**config.mk**
```make
export PLATFORM = ihp-sg13g2
export DESIGN_NAME = mcu_bus_transmitter_flat
export DESIGN_NICKNAME = d
export VERILOG_FILES = /design/src/rtl/mcu_bus_transmitter_pkg.sv /design/src/rtl/mcu_bus_transmitter_if.sv /design/src/rtl/mcu_bus_transmitter_bus_phase_timer.sv /design/src/rtl/mcu_bus_transmitter.sv /design/src/flat_wrapper.sv
export SDC_FILE = /design/constraint.sdc
export NUM_CORES = 1
export LEC_CHECK = 0
export BUFFER_PORTS_ARGS = -buffer_cell sg13g2_buf_2
export CORE_MARGIN = 22
export CORE_UTILIZATION = 51
export DETAILED_ROUTE_END_ITERATION = 6
export MAX_ROUTING_LAYER = Metal4
export PLACE_DENSITY = 0.78
export SLEW_MARGIN = 25
export SYNTH_ARGS = -nofsm -noshare
export SYNTH_HDL_FRONTEND = slang
export SYNTH_SLANG_ARGS = --single-unit
```
**constraint.sdc**
```tcl
create_clock -name system_clock -period 3.65 [get_ports system_clock]
set_input_delay 0.1825 -clock system_clock [delete_from_list [all_inputs] [get_ports system_clock]]
set_output_delay 0.1825 -clock system_clock [all_outputs]
set_load 0.01 [all_outputs]
```
**src/rtl/mcu_bus_transmitter_pkg.sv**
```systemverilog
// Shared definitions for the host-side MCU bus transmitter: bus field widths,
// FSM states and the command codes understood by the GPU message broker.
package mcu_bus_transmitter_pkg;

  localparam int BUS_WIDTH        = 8;
  localparam int PIXEL_WIDTH      = 12;
  localparam int PIXEL_HIGH_WIDTH = PIXEL_WIDTH - BUS_WIDTH;
  localparam int BEAT_COUNT_WIDTH = 16;

  // Command codes shared with the broker
  localparam logic [BUS_WIDTH-1:0] CMD_START_VGA = 8'd2;

  typedef enum logic [1:0] {
    IDLE  = 2'd0,
    SETUP = 2'd1,
    HIGH  = 2'd2,
    HOLD  = 2'd3
  } bus_state_t;

  function automatic int max_of3(input int a, input int b, input int c);
    int m;
    m = (a > b) ? a : b;
    return (m > c) ? m : c;
  endfunction

endpackage

```
**src/rtl/mcu_bus_transmitter_if.sv**
```systemverilog
// Host handshake plus MCU bus beat signals; master is the item source,
// slave is the transmitter that turns items into strobed beats.
interface mcu_bus_transmitter_if;
  import mcu_bus_transmitter_pkg::*;

  logic                   cmd_valid;
  logic [BUS_WIDTH-1:0]   cmd_data;
  logic                   cmd_ready;
  logic                   pix_valid;
  logic [PIXEL_WIDTH-1:0] pix_data;
  logic                   pix_ready;
  logic [BUS_WIDTH-1:0]   mcu_bus_out;
  logic                   mcu_bus_oe;
  logic                   mcu_bus_clock;
  logic                   mcu_bus_command_data;

  modport master (
    output cmd_valid, cmd_data, pix_valid, pix_data,
    input  cmd_ready, pix_ready,
    input  mcu_bus_out, mcu_bus_oe, mcu_bus_clock, mcu_bus_command_data
  );

  modport slave (
    input  cmd_valid, cmd_data, pix_valid, pix_data,
    output cmd_ready, pix_ready,
    output mcu_bus_out, mcu_bus_oe, mcu_bus_clock, mcu_bus_command_data
  );

endinterface

```
**src/rtl/mcu_bus_transmitter_bus_phase_timer.sv**
```systemverilog
// Down-counter timing one bus phase: load with (cycles-1) on phase entry,
// done is high during the final cycle of the phase.
module bus_phase_timer #(
  parameter int WIDTH = 3
) (
  input  logic             system_clock,
  input  logic             reset,
  input  logic             load,
  input  logic [WIDTH-1:0] load_value,
  output logic             done
);

  logic [WIDTH-1:0] count;

  always_ff @(posedge system_clock) begin
    if (reset) begin
      count <= '0;
    end else if (load) begin
      count <= load_value;
    end else if (count != '0) begin
      count <= count - 1'b1;
    end
  end

  assign done = (count == '0);

endmodule

```
**src/rtl/mcu_bus_transmitter.sv**
```systemverilog
// Host-side MCU bus driver: accepts command bytes and 12-bit pixels and emits
// them as setup/strobe-high/hold bus beats (one per command, two per pixel).
module mcu_bus_transmitter
  import mcu_bus_transmitter_pkg::*;
#(
  parameter int SETUP_CYCLES = 2,
  parameter int HIGH_CYCLES  = 2,
  parameter int HOLD_CYCLES  = 1
) (
  input  logic                        system_clock,
  input  logic                        reset,
  mcu_bus_transmitter_if.slave        bus,
  output logic                        busy,
  output logic [BEAT_COUNT_WIDTH-1:0] beat_count
);

  localparam int MAX_CYCLES = max_of3(SETUP_CYCLES, HIGH_CYCLES, HOLD_CYCLES);
  localparam int PHASE_W    = $clog2(MAX_CYCLES) + 1;

  localparam logic [PHASE_W-1:0] SETUP_LOAD = PHASE_W'(SETUP_CYCLES - 1);
  localparam logic [PHASE_W-1:0] HIGH_LOAD  = PHASE_W'(HIGH_CYCLES - 1);
  localparam logic [PHASE_W-1:0] HOLD_LOAD  = PHASE_W'(HOLD_CYCLES - 1);

  if (SETUP_CYCLES < 1) begin : g_bad_setup
    $error("SETUP_CYCLES must be at least 1");
  end
  if (HIGH_CYCLES < 1) begin : g_bad_high
    $error("HIGH_CYCLES must be at least 1");
  end
  if (HOLD_CYCLES < 1) begin : g_bad_hold
    $error("HOLD_CYCLES must be at least 1");
  end

  bus_state_t                  state;
  bus_state_t                  state_next;
  logic                        timer_load;
  logic [PHASE_W-1:0]          timer_value;
  logic                        timer_done;
  logic                        accept_cmd;
  logic                        accept_pix;
  logic                        start_second_beat;
  logic                        beat_done;
  logic                        cmd_ready_c;
  logic                        pix_ready_c;
  logic                        second_beat_pending;
  logic [PIXEL_HIGH_WIDTH-1:0] pix_high;
  logic [BUS_WIDTH-1:0]        bus_byte;
  logic                        bus_flag;
  logic                        bus_strobe;
  logic                        bus_oe;
  logic                        busy_q;
  logic [BEAT_COUNT_WIDTH-1:0] beat_count_q;

  bus_phase_timer #(
    .WIDTH (PHASE_W)
  ) u_phase_timer (
    .system_clock (system_clock),
    .reset        (reset),
    .load         (timer_load),
    .load_value   (timer_value),
    .done         (timer_done)
  );

  always_ff @(posedge system_clock) begin
    if (reset) begin
      state <= IDLE;
    end else begin
      state <= state_next;
    end
  end

  // Commands win over pixels when both are offered in the same idle cycle
  always_comb begin
    state_next        = state;
    timer_load        = 1'b0;
    timer_value       = '0;
    accept_cmd        = 1'b0;
    accept_pix        = 1'b0;
    start_second_beat = 1'b0;
    beat_done         = 1'b0;
    cmd_ready_c       = (state == IDLE) && !reset;
    pix_ready_c       = (state == IDLE) && !reset && !bus.cmd_valid;
    case (state)
      IDLE: begin
        if (bus.cmd_valid && cmd_ready_c) begin
          accept_cmd  = 1'b1;
          state_next  = SETUP;
          timer_load  = 1'b1;
          timer_value = SETUP_LOAD;
        end else if (bus.pix_valid && pix_ready_c) begin
          accept_pix  = 1'b1;
          state_next  = SETUP;
          timer_load  = 1'b1;
          timer_value = SETUP_LOAD;
        end
      end
      SETUP: begin
        if (timer_done) begin
          state_next  = HIGH;
          timer_load  = 1'b1;
          timer_value = HIGH_LOAD;
        end
      end
      HIGH: begin
        if (timer_done) begin
          state_next  = HOLD;
          timer_load  = 1'b1;
          timer_value = HOLD_LOAD;
        end
      end
      HOLD: begin
        if (timer_done) begin
          beat_done = 1'b1;
          if (second_beat_pending) begin
            start_second_beat = 1'b1;
            state_next        = SETUP;
            timer_load        = 1'b1;
            timer_value       = SETUP_LOAD;
          end else begin
            state_next = IDLE;
          end
        end
      end
      default: state_next = IDLE;
    endcase
  end

  // Bus outputs are registered from the next state so the strobe cannot glitch
  always_ff @(posedge system_clock) begin
    if (reset) begin
      bus_byte            <= '0;
      bus_flag            <= 1'b0;
      bus_strobe          <= 1'b0;
      bus_oe              <= 1'b0;
      busy_q              <= 1'b0;
      beat_count_q        <= '0;
      second_beat_pending <= 1'b0;
      pix_high            <= '0;
    end else begin
      bus_strobe <= (state_next == HIGH);
      bus_oe     <= (state_next != IDLE);
      busy_q     <= (state_next != IDLE);
      if (accept_cmd) begin
        bus_byte            <= bus.cmd_data;
        bus_flag            <= 1'b1;
        second_beat_pending <= 1'b0;
      end else if (accept_pix) begin
        bus_byte            <= bus.pix_data[BUS_WIDTH-1:0];
        bus_flag            <= 1'b0;
        second_beat_pending <= 1'b1;
        pix_high            <= bus.pix_data[PIXEL_WIDTH-1:BUS_WIDTH];
      end else if (start_second_beat) begin
        bus_byte            <= {{(BUS_WIDTH-PIXEL_HIGH_WIDTH){1'b0}}, pix_high};
        second_beat_pending <= 1'b0;
      end
      if (beat_done) begin
        beat_count_q <= beat_count_q + 1'b1;
      end
    end
  end

  assign bus.cmd_ready            = cmd_ready_c;
  assign bus.pix_ready            = pix_ready_c;
  assign bus.mcu_bus_out          = bus_byte;
  assign bus.mcu_bus_oe           = bus_oe;
  assign bus.mcu_bus_clock        = bus_strobe;
  assign bus.mcu_bus_command_data = bus_flag;
  assign busy                     = busy_q;
  assign beat_count               = beat_count_q;

endmodule

```
**src/flat_wrapper.sv**
```systemverilog
// flat-port wrapper written by rule: the top's interface ports become plain ports
module mcu_bus_transmitter_flat import mcu_bus_transmitter_pkg::*;
#(
  parameter int SETUP_CYCLES = 2,
  parameter int HIGH_CYCLES  = 2,
  parameter int HOLD_CYCLES  = 1
)
  (system_clock, reset, busy, beat_count, bus_cmd_valid, bus_cmd_data, bus_pix_valid, bus_pix_data, bus_cmd_ready, bus_pix_ready, bus_mcu_bus_out, bus_mcu_bus_oe, bus_mcu_bus_clock, bus_mcu_bus_command_data);
  mcu_bus_transmitter_if bus_i ();
  input  logic system_clock;
  input  logic reset;
  output logic busy;
  output logic [BEAT_COUNT_WIDTH-1:0] beat_count;
  input wire logic [$bits(bus_i.cmd_valid)-1:0] bus_cmd_valid;
  input wire logic [$bits(bus_i.cmd_data)-1:0] bus_cmd_data;
  input wire logic [$bits(bus_i.pix_valid)-1:0] bus_pix_valid;
  input wire logic [$bits(bus_i.pix_data)-1:0] bus_pix_data;
  output wire logic [$bits(bus_i.cmd_ready)-1:0] bus_cmd_ready;
  output wire logic [$bits(bus_i.pix_ready)-1:0] bus_pix_ready;
  output wire logic [$bits(bus_i.mcu_bus_out)-1:0] bus_mcu_bus_out;
  output wire logic [$bits(bus_i.mcu_bus_oe)-1:0] bus_mcu_bus_oe;
  output wire logic [$bits(bus_i.mcu_bus_clock)-1:0] bus_mcu_bus_clock;
  output wire logic [$bits(bus_i.mcu_bus_command_data)-1:0] bus_mcu_bus_command_data;
  assign bus_i.cmd_valid = bus_cmd_valid;
  assign bus_i.cmd_data = bus_cmd_data;
  assign bus_i.pix_valid = bus_pix_valid;
  assign bus_i.pix_data = bus_pix_data;
  assign bus_cmd_ready = bus_i.cmd_ready;
  assign bus_pix_ready = bus_i.pix_ready;
  assign bus_mcu_bus_out = bus_i.mcu_bus_out;
  assign bus_mcu_bus_oe = bus_i.mcu_bus_oe;
  assign bus_mcu_bus_clock = bus_i.mcu_bus_clock;
  assign bus_mcu_bus_command_data = bus_i.mcu_bus_command_data;
  mcu_bus_transmitter #(.SETUP_CYCLES(SETUP_CYCLES), .HIGH_CYCLES(HIGH_CYCLES), .HOLD_CYCLES(HOLD_CYCLES)) u_core (.system_clock(system_clock), .reset(reset), .bus(bus_i), .busy(busy), .beat_count(beat_count));
endmodule
```
Yosys cells after proc, flatten, opt, wreduce, memory -nomap -nowiden
Index checks and enable logic that the tools add are counted.
Widths: inputs -> output; s select.

operators by class
  muxes and demuxes = 33
  equal/unequal tests = 4
  reduce and logical (&&, ||, !) cells = 17
  add/sub/neg operators = 2
  bitwise operators = 1

operator list
  operator               number
  $mux 8                 3
  $mux 1                 18
  $mux 2                 9
  $add 16x1->16 const B  1
  $pmux 2 s4             2
  $reduce_bool 2->1      5
  $eq 2x2->1 const B     3
  $logic_and 1x1->1      4
  $logic_not 2->1        2
  $reduce_or 2->1        2
  $pmux 1 s3             1
  $reduce_bool 3->1      1
  $eq 2x1->1 const B     1
  $logic_not 1->1        2
  $reduce_and 2->1       1
  $sub 2x1->2 const B    1
  $not 1->1              1

word-level totals
  input port bits = 24
  flip-flop bits (word level) = 36
  word-level logic and storage cells = 66
  output and inout bits = 30

Logic depth before layout (Yosys ltp)
Gate-level depths: netlist of the first run.

  depth after elaboration = 9
  mapped depth = 7
  mapped depth without buffers = 5

Hierarchy
A second synthesis of the first run with hierarchy kept.

second synthesis, totals
  cell total of the unflattened synthesis = 202
  area total of the unflattened synthesis = 3398.0 sq um

modules (own cells, without submodules)
  module               times used  area each (sq um)  seq. area each (sq um)  cells an instance
  mcu_bus_transmitter  1           3216.6             1665.6                  191
  bus_phase_timer      1           181.4              98.0                    11

Least setup slack after synthesis of the first run
No wires, ideal clock.

  path type = register to register
  start point = register u_core.beat_count_q[1], in the netlist u_core.beat_count[1]
  end point = register u_core.beat_count_q[12], in the netlist u_core.beat_count[12]
  period minus slack after synthesis = 1218 ps
  path buffers = 0
  cell stages (with the launch flop) = 6
  data required time = 3524 ps
  arrival time = 1092 ps
  setup time = 126 ps
  setup slack = 2432 ps
  path through = dfrbpq_1 > nand4_1 > nor4_2 > nand3_1 > or3_1 > a21oi_1

on the way
  longest elaborated chain between the ends = 1

RTL lines
  what                    line                        text
  start, declared         mcu_bus_transmitter.sv:52   logic [BEAT_COUNT_WIDTH-1:0] beat_count_q;
  start signal, assigned  mcu_bus_transmitter.sv:157  beat_count_q <= beat_count_q + 1'b1;
  $add 16x1->16           mcu_bus_transmitter.sv:157

No other way between the ends.
A chain may end at the register's enable or synchronous reset.

Worst setup path after layout of the first run
  start point = register u_core.state[1]
  end point = output bus_pix_ready

on the way
  longest elaborated chain between the ends = 3

RTL lines
  what                            line                       text
  start, declared                 mcu_bus_transmitter.sv:34  bus_state_t state;
  start signal, assigned          mcu_bus_transmitter.sv:68  state <= state_next;
  $logic_not 2->1                 mcu_bus_transmitter.sv:82  pix_ready_c = (state == IDLE) && !reset && !bus.cmd_valid;
  $logic_and 1x1->1 (2 in a row)  mcu_bus_transmitter.sv:82
  end, declared                   flat_wrapper.sv:19         output wire logic [$bits(bus_i.pix_ready)-1:0] bus_pix_ready;

No other way between the ends.

==> results.md, run 1 <==
| Result | This run | Unit |
|---|---|---|
| Antenna Nets Post-Route | 0 | - |
| Number of synthesized register bits | 36 | - |
| Post-Route WL | 6.46 | mm |
| TritonCTS clock tree | built | - |
| Setup CP Type | reg -> out | - |
| Antenna diode instance count | 0 | - |
| Kind of path behind the tightest hold check | in -> reg | - |
| NumNets Final | 319 | - |
| Metal4 Wirelength | 225 | um |
| Final worst-path cycle share | 38.7 | % |
| Total count of max-transition violations in the final report | 0 | - |
| Final design instance area without fill | 4150 | um2 |
| GPL Wtd Cong | 0.667 | - |
| Pwr Total | 825 | uW |
| Required time of the worst setup path | 3.47 | ns |
| Routed length on Metal2 | 3.52 | mm |
| Synthesized instance count | 197 | - |
| Max capacitance violation total | 0 | - |
| Critical path cell sequence | nor3_2 -> buf_1 -> nor2b_1 -> buf_2 | - |
| Slowest cell delay on critical path | 0.24 | ns |
| Cell family with most CP delay | simple AND/OR/NAND/NOR gates | - |
| Yosys cell types | 28 | - |
| Worst supply voltage drop on vdd | 0.00248 | V |
| Detail-routed via count per cell | 5.23 | - |
| Run status | finished clean | - |
| Total standard cell area after synthesis | 3280 | um2 |
| CP Max Fanout | 8 | - |
| Well Taps | 0 | - |
| Arr. time, crit path | 1.23 | ns |
| Total of warnings raised by yosys | 1 | - |
| Max-slew headroom at the worst pin | 84.7 | % |
| Setup TNS | 0 | ns |
| Area of the placeable core | 6330 | um2 |
| Routed wire per std cell | 21.8 | um |
| Via count of the first global-routing pass | 1636 | - |
| Half-perimeter wire length after detailed placement | 5.19 | mm |
| Residual DRC count | 0 | - |
| Proportion of synthesized chip area in sequential cells | 53.8 | % |
| Number of placed instances, taps included | 284 | - |
| Die ar. | 15400 | um2 |
| Worst-Skew Late Latency | 0.21 | ns |
| Highest clock rate | 708 | MHz |
| First-pass GRT wire length | 10.3 | mm |
| Pre-CTS setup slack | 2.28 | ns |
| Pwr dens | 199 | nW/um2 |
| Global-route congestion overflow total | 0 | - |
| Avg Synthesized Cell Area | 16.6 | um2 |
| Clock-pin transition on the worst setup and hold timing paths | 0.04 | ns |
| Standby leakage power | 0.153 | uW |
| Startpoint types | flip-flop | - |
| Final hold viol count | 0 | - |
| Post-cts gate resize count | 0 | - |
| Postcts setup bufs | 0 | - |
| Setup Skew | 0.00457 | ns |
| Antenna violations before repair | 0 | - |
| Max Root-Sink Buffers | 2 | - |
| Layout Cells excl Fill | 297 | - |
| I/O pins | 54 | - |
| RSZ-0062 raised after global routing | no | - |
| GR Util All Layers | 8.56 | % |
| Final setup slack of the worst path | 2.24 | ns |
| CTS Root Cell | buf_4 | - |
| Area added between synthesis and finish | 26.6 | % |
| Chip Height | 124 | um |
| Total via count after detailed routing | 1552 | - |
| Number of sinks handled by clock tree synthesis | 36 | - |
| Port Buffer Count | 53 | - |
| Starting DRC count in detailed routing | 60 | - |
| Number of levels in the clock H-tree | 3 | - |
| Worst-path cell with the longest stage delay | dfrbpq_1 | - |
| Max-fanout violation count | 0 | - |
| Fraction of layout instances using a drive strength above 1 | 22.6 | % |
| Worst-margin pin slew | 0.383 | ns |
| Number of buffers inserted for hold repair after clock tree synthesis | 0 | - |
| Die outline width | 124 | um |
| Largest net degree at the start of global routing | 9 | - |
| Placed cell area | 4000 | um2 |
| Num rows | 21 | - |
| Inserted Clock Buffers | 9 | - |
| DRT Pass-1 Iters | 4 | - |
| CP bufs+invs | 2 | - |
| Starting density of the core | 51.8 | % |
| Total setup violations reported at the end of the flow | 0 | - |
| Critical path capture point type | primary output | - |
| DR WL Metal3 | 2.71 | mm |
| Minimum clock period after layout | 1.41 | ns |
[cells by family (layout without fill, tap and decap cells)]
logic type / Yosys count / after routing / share of synthesized area (%)
AND/OR/NAND/NOR: 86 / 86 / 23.3
other: 1 / 36 / 0.222
flip-flops: 36 / 36 / 53.8
XOR/XNOR: 15 / 15 / 6.65
buffers and inverters: 20 / 85 / 4.21
AO/OA/AOI/OAI: 39 / 39 / 11.8
[where the power goes]
group | internal (uW) | switching (uW) | total (uW)
combinational | 32.2 | 43.0 | 75.3
clock | 93.6 | 91.3 | 185
sequential | 556 | 8.53 | 564
[registers in the layout, indices dropped and copies added, names as in the netlist]
signal	flops
u_core.bus.mcu_bus_command_data	1
u_core.beat_count	16
u_core.second_beat_pending	1
u_core.pix_high	4
u_core.u_phase_timer.count	2
u_core.bus.mcu_bus_out	8
u_core.bus.mcu_bus_oe	1
u_core.state	2
u_core.bus.mcu_bus_clock	1
[final timing paths]
path | start | endpoint | slack [ns] | depth (start not counted)
worst max-delay path | u_core.state[1] | bus_pix_ready | 2.24 | 4
worst min register to register | u_core.pix_high[3] | u_core.pix_high[3] | 0.30 | 2
worst max register to register | u_core.state[1] | u_core.beat_count[12] | 2.28 | 6
worst min-delay path | bus_pix_data[11] | u_core.pix_high[3] | 0.14 | 3
[worst min-delay path: stages]
cell and delay, ns:
buf_2 0.06, nand3_1 0.03, a21oi_1 0.05
[final cells by class]
| type | instances | area [um2] |
|---|---|---|
| Inverter | 8 | 43.5 |
| Fill cell | 331 | 2180 |
| Tie cell | 36 | 261 |
| Clock inverter | 4 | 21.8 |
| Clock buffer | 9 | 131 |
| Multi-Input combinational cell | 140 | 1370 |
| Sequential cell | 36 | 1760 |
| Timing Repair Buffer | 64 | 561 |
[metal layers]
metal / global-route usage, % / vias to the layer above / part of all wire [%]
Metal1: - / 861 / -
Metal2: 15.9 / 665 / 55
Metal3: 9.48 / 26 / 42
Metal4: 0 / 0 / 3.5
Metal5: - / - / 0
[layout by cell type (no fill, tap or decap)]
cell type  synthesis  routed
a21o_1             1       1
a21oi_1           12      12
a221oi_1           1       1
a22oi_1           14      14
and2_1             4       4
and3_1             2       2
and4_1             1       1
and4_2             1       1
buf_1             11      11
buf_2              0      53
buf_4              1       9
dfrbpq_1          36      36
inv_1              8      12
nand2_1           21      21
nand2b_1           5       5
nand3_1            7       7
nand3b_1           1       1
nand4_1            8       8
nor2_1            25      25
nor2b_1            2       2
nor3_2             1       1
nor4_2             1       1
o21ai_1           11      11
or2_1              4       4
or2_2              2       2
or3_1              1       1
tiehi              1      36
xnor2_1            4       4
xor2_1            11      11
[synthesized netlist by cell type]
master / count / area (um2)
or2_1: 4 / 36.3
a22oi_1: 14 / 152
a21o_1: 1 / 12.7
nand3_1: 7 / 63.5
o21ai_1: 11 / 99.8
nand2_1: 21 / 152
xor2_1: 11 / 160
a21oi_1: 12 / 109
and2_1: 4 / 36.3
dfrbpq_1: 36 / 1760
and3_1: 2 / 25.4
nor2b_1: 2 / 18.1
inv_1: 8 / 43.5
buf_4: 1 / 14.5
nor2_1: 25 / 181
and4_1: 1 / 14.5
or2_2: 2 / 21.8
nand2b_1: 5 / 45.4
tiehi: 1 / 7.26
and4_2: 1 / 16.3
nand4_1: 8 / 87.1
nand3b_1: 1 / 12.7
or3_1: 1 / 12.7
nor4_2: 1 / 21.8
buf_1: 11 / 79.8
nor3_2: 1 / 16.3
a221oi_1: 1 / 14.5
xnor2_1: 4 / 58.1
[metrics by stage]
step	hold slack [ns]	utilization, %
6_report	0.141	65.6
5_1_grt	0.126	65.6
4_1_cts	0.127	65.6
3_5_place_dp	0.293	63.2
3_3_place_gp	0.288	63.2
2_1_floorplan	0.278	-
Power figures use the tool's default switching activity.
==> inputs of run 2 (changes only) <==
ABC_AREA = 1   (was unset)
PLACE_DENSITY = 0.79   (was 0.78)
clock period = 1.3 ns   (was 3.65 ns; I/O delays follow)
==> run 2 against run 1 <==
  * Wire length down 9.1%
  * Via count decreased by 2.5%
  * Register-to-register slack worse by 2.2 ns
  * Area after synthesis decreased by 6.2%
  * Clock skew up 0.00082 ns
  * Core utilization grew 5.7 points
  * Die area decreased by 4.0%
  * Critical path type is now reg -> reg
==> results.md, run 2 <==
| Result | This run | Unit |
|---|---|---|
| Total of warnings raised by yosys | 1 | - |
| CP Max Fanout | 3 | - |
| Starting DRC count in detailed routing | 48 | - |
| RR Endpoint | u_core.beat_count[15] | - |
| Worst supply voltage drop on vdd | 0.0125 | V |
| NumNets Final | 339 | - |
| Final worst-path cycle share | 97.1 | % |
| Highest clock rate | 792 | MHz |
| Run status | finished clean | - |
| Yosys cell types | 23 | - |
| Area of the placeable core | 5840 | um2 |
| Die ar. | 14800 | um2 |
| Antenna Nets Post-Route | 0 | - |
| Standby leakage power | 0.123 | uW |
| Global-route congestion overflow total | 0 | - |
| Number of flip-flops under the largest register name | 16 | - |
| Half-perimeter wire length after detailed placement | 4.83 | mm |
| Number of levels in the clock H-tree | 3 | - |
| Beginning of the worst register-to-register path | u_core.u_phase_timer.count[1] | - |
| Worst-Skew Late Latency | 0.22 | ns |
| Pwr Total | 2500 | uW |
| Number of buffers inserted for hold repair after clock tree synthesis | 0 | - |
| Final setup slack of the worst path | 0.0376 | ns |
| Area share of the leading cell type in the synthesized netlist | 57.4 | % |
| Avg Synthesized Cell Area | 15.9 | um2 |
| Clock-pin transition on the worst setup and hold timing paths | 0.04 | ns |
| Critical path capture point type | flip-flop | - |
| Arr. time, crit path | 1.37 | ns |
| Max-slew headroom at the worst pin | 93.4 | % |
| Setup CP Type | reg -> reg | - |
| Startpoint types | flip-flop | - |
| Fill cell total of the finished layout | 302 | - |
| GPL Wtd Cong | 0.647 | - |
| Total standard cell area after synthesis | 3070 | um2 |
| Cell count of the worst hold path | 3 | - |
| Proportion of synthesized chip area in sequential cells | 57.4 | % |
| Antenna violations before repair | 0 | - |
| TritonCTS clock tree | built | - |
| Kind of path behind the tightest hold check | in -> reg | - |
| Number of placed instances, taps included | 301 | - |
| Final hold viol count | 0 | - |
| Min-Delay Endpoint | u_core.pix_high[2] | - |
| DRT Pass-1 Iters | 4 | - |
| RSZ-0062 raised after global routing | yes | - |
| Layout Cells excl Fill | 317 | - |
| Area added between synthesis and finish | 35.6 | % |
| Setup Skew | 0.00539 | ns |
| Antenna diode instance count | 0 | - |
| Largest net degree at the start of global routing | 9 | - |
| Pre-CTS setup slack | 0.00660 | ns |
| Max-fanout violation count | 0 | - |
| Routed wire per std cell | 18.5 | um |
| Synth top cells by count | dfrbpq_1 (36), a21oi_1 (24), nor2_1 (24) | - |
| Synthesized instance count | 193 | - |
| Well Taps | 0 | - |
| Worst-margin pin slew | 0.165 | ns |
| Top area cells in the synthesized netlist | dfrbpq_1 (57%), a21oi_1 (7.1%), nor2_1 (5.7%) | - |
| GR Util All Layers | 8.20 | % |
| Number of sinks handled by clock tree synthesis | 36 | - |
| Die outline width | 122 | um |
| Port Buffer Count | 53 | - |
| Num rows | 20 | - |
| Max Root-Sink Buffers | 2 | - |
| Commonest cells after routing, fill and taps aside | buf_2 (56), tiehi (36), dfrbpq_1 (33) | - |
| Minimum clock period after layout | 1.26 | ns |
| Total setup violations reported at the end of the flow | 0 | - |
| Placed cell area | 3970 | um2 |
| Cell type with the largest total area after synthesis | dfrbpq_1 | - |
| Beginning of the worst hold path | bus_pix_data[10] | - |
| CTS Root Cell | buf_4 | - |
| Final design instance area without fill | 4170 | um2 |
| Number of synthesized register bits | 36 | - |
| Chip Height | 122 | um |
| Fraction of layout instances using a drive strength above 1 | 27.4 | % |
| Via count of the first global-routing pass | 1577 | - |
| Setup slack, reg-to-reg | 0.04 | ns |
| Total via count after detailed routing | 1513 | - |
| First-pass GRT wire length | 9.21 | mm |
| Required time of the worst setup path | 1.40 | ns |
| Max capacitance violation total | 0 | - |
| Residual DRC count | 0 | - |
| Pwr dens | 599 | nW/um2 |
| Final core area utilization | 71.3 | % |
| Total count of max-transition violations in the final report | 0 | - |
| Starting density of the core | 52.6 | % |
| Most frequent cell after synthesis | dfrbpq_1 | - |
| I/O pins | 54 | - |
| Post-Route WL | 5.87 | mm |
| Inserted Clock Buffers | 9 | - |
| Depth of the most critical reg-to-reg path | 11 | - |
| Dominant synthesized flop cell | dfrbpq_1 | - |
| Leading cell type in the layout, fill and taps excluded | buf_2 | - |
| Detail-routed via count per cell | 4.77 | - |
[run 2: changes by cell type in the layout (fill, tap and decap cells not counted), sizes merged, moves of 6 or more]
cell   change
or2        -6
a21oi     +12
xor2      -11
inv       +16
nand4      -6
nor3      +19
buf       +18
a22oi     -10
[run 2: cell type report]
| class | instances | area, um2 | share of cell area, % |
|---|---|---|---|
| inverters | 24 | 132 | 3.18 |
| repair buffers | 82 | 704 | 16.9 |
| tie cells | 36 | 261 | 6.27 |
| clock buffers | 9 | 131 | 3.13 |
| flip-flops and latches | 36 | 1770 | 42.4 |
| clock inverters | 4 | 21.8 | 0.522 |
| multi-input cells | 126 | 1150 | 27.6 |
[run 2: power breakdown]
| part | switching (uW) | internal, uW |
|---|---|---|
| clock network | 251 | 263 |
| registers | 29.0 | 1610 |
| logic | 196 | 145 |
| total | 476 | 2020 |
[run 2: worst max-delay path by stage]
stage                                        startpoint                     to
after floorplan           u_core.u_phase_timer.count[0]  u_core.beat_count[15]
after global placement             u_core.beat_count[1]  u_core.beat_count[15]
after detailed placement           u_core.beat_count[1]  u_core.beat_count[15]
after CTS                 u_core.u_phase_timer.count[0]  u_core.beat_count[15]
after global routing      u_core.u_phase_timer.count[1]  u_core.beat_count[15]
final                     u_core.u_phase_timer.count[1]  u_core.beat_count[15]
[run 2: kinds of logic (layout without fill, tap and decap cells)]
kind of cell / count (synthesis) / after routing / share of synthesized area (%)
flip-flops: 36 / 36 / 57.4
AND/OR/NAND/NOR: 87 / 87 / 24.6
other: 1 / 36 / 0.236
AO/OA/AOI/OAI: 38 / 38 / 11.6
buffers and inverters: 30 / 119 / 5.73
XOR/XNOR: 1 / 1 / 0.472
[run 2: critical path: stages, from the launching register on]
cell and delay, ns:
dfrbpq_1 0.19, nor2_2 0.07, nand2_2 0.06, nor2_2 0.06
nand3_1 0.11, nor3_2 0.09, nand4_1 0.10, buf_2 0.11
nor3_2 0.10, nand3_1 0.13, nand2b_2 0.04, nor2b_2 0.09
[run 2: per-stage QoR]
stage	setup TNS (ns)	hold WS, ns
after global routing	-0.234	0.00837
after global placement	0	0.240
after detailed placement	0	0.249
final	0	0.0232
after floorplan	-0.155	0.159
after CTS	0	0.0168
[run 2: timing repair]
action / in CTS / in global routing
hold endpoints to repair: 0 / 0
pin swaps: 2 / 6
setup buffers: 0 / 3
setup endpoints to repair: 1 / 10
resized for setup: 2 / 5
[run 2: routing by layer]
metal	routed length, um	track usage (%)
Metal5	0	-
Metal2	3320	15.8
Metal3	2440	8.64
Metal4	113	0
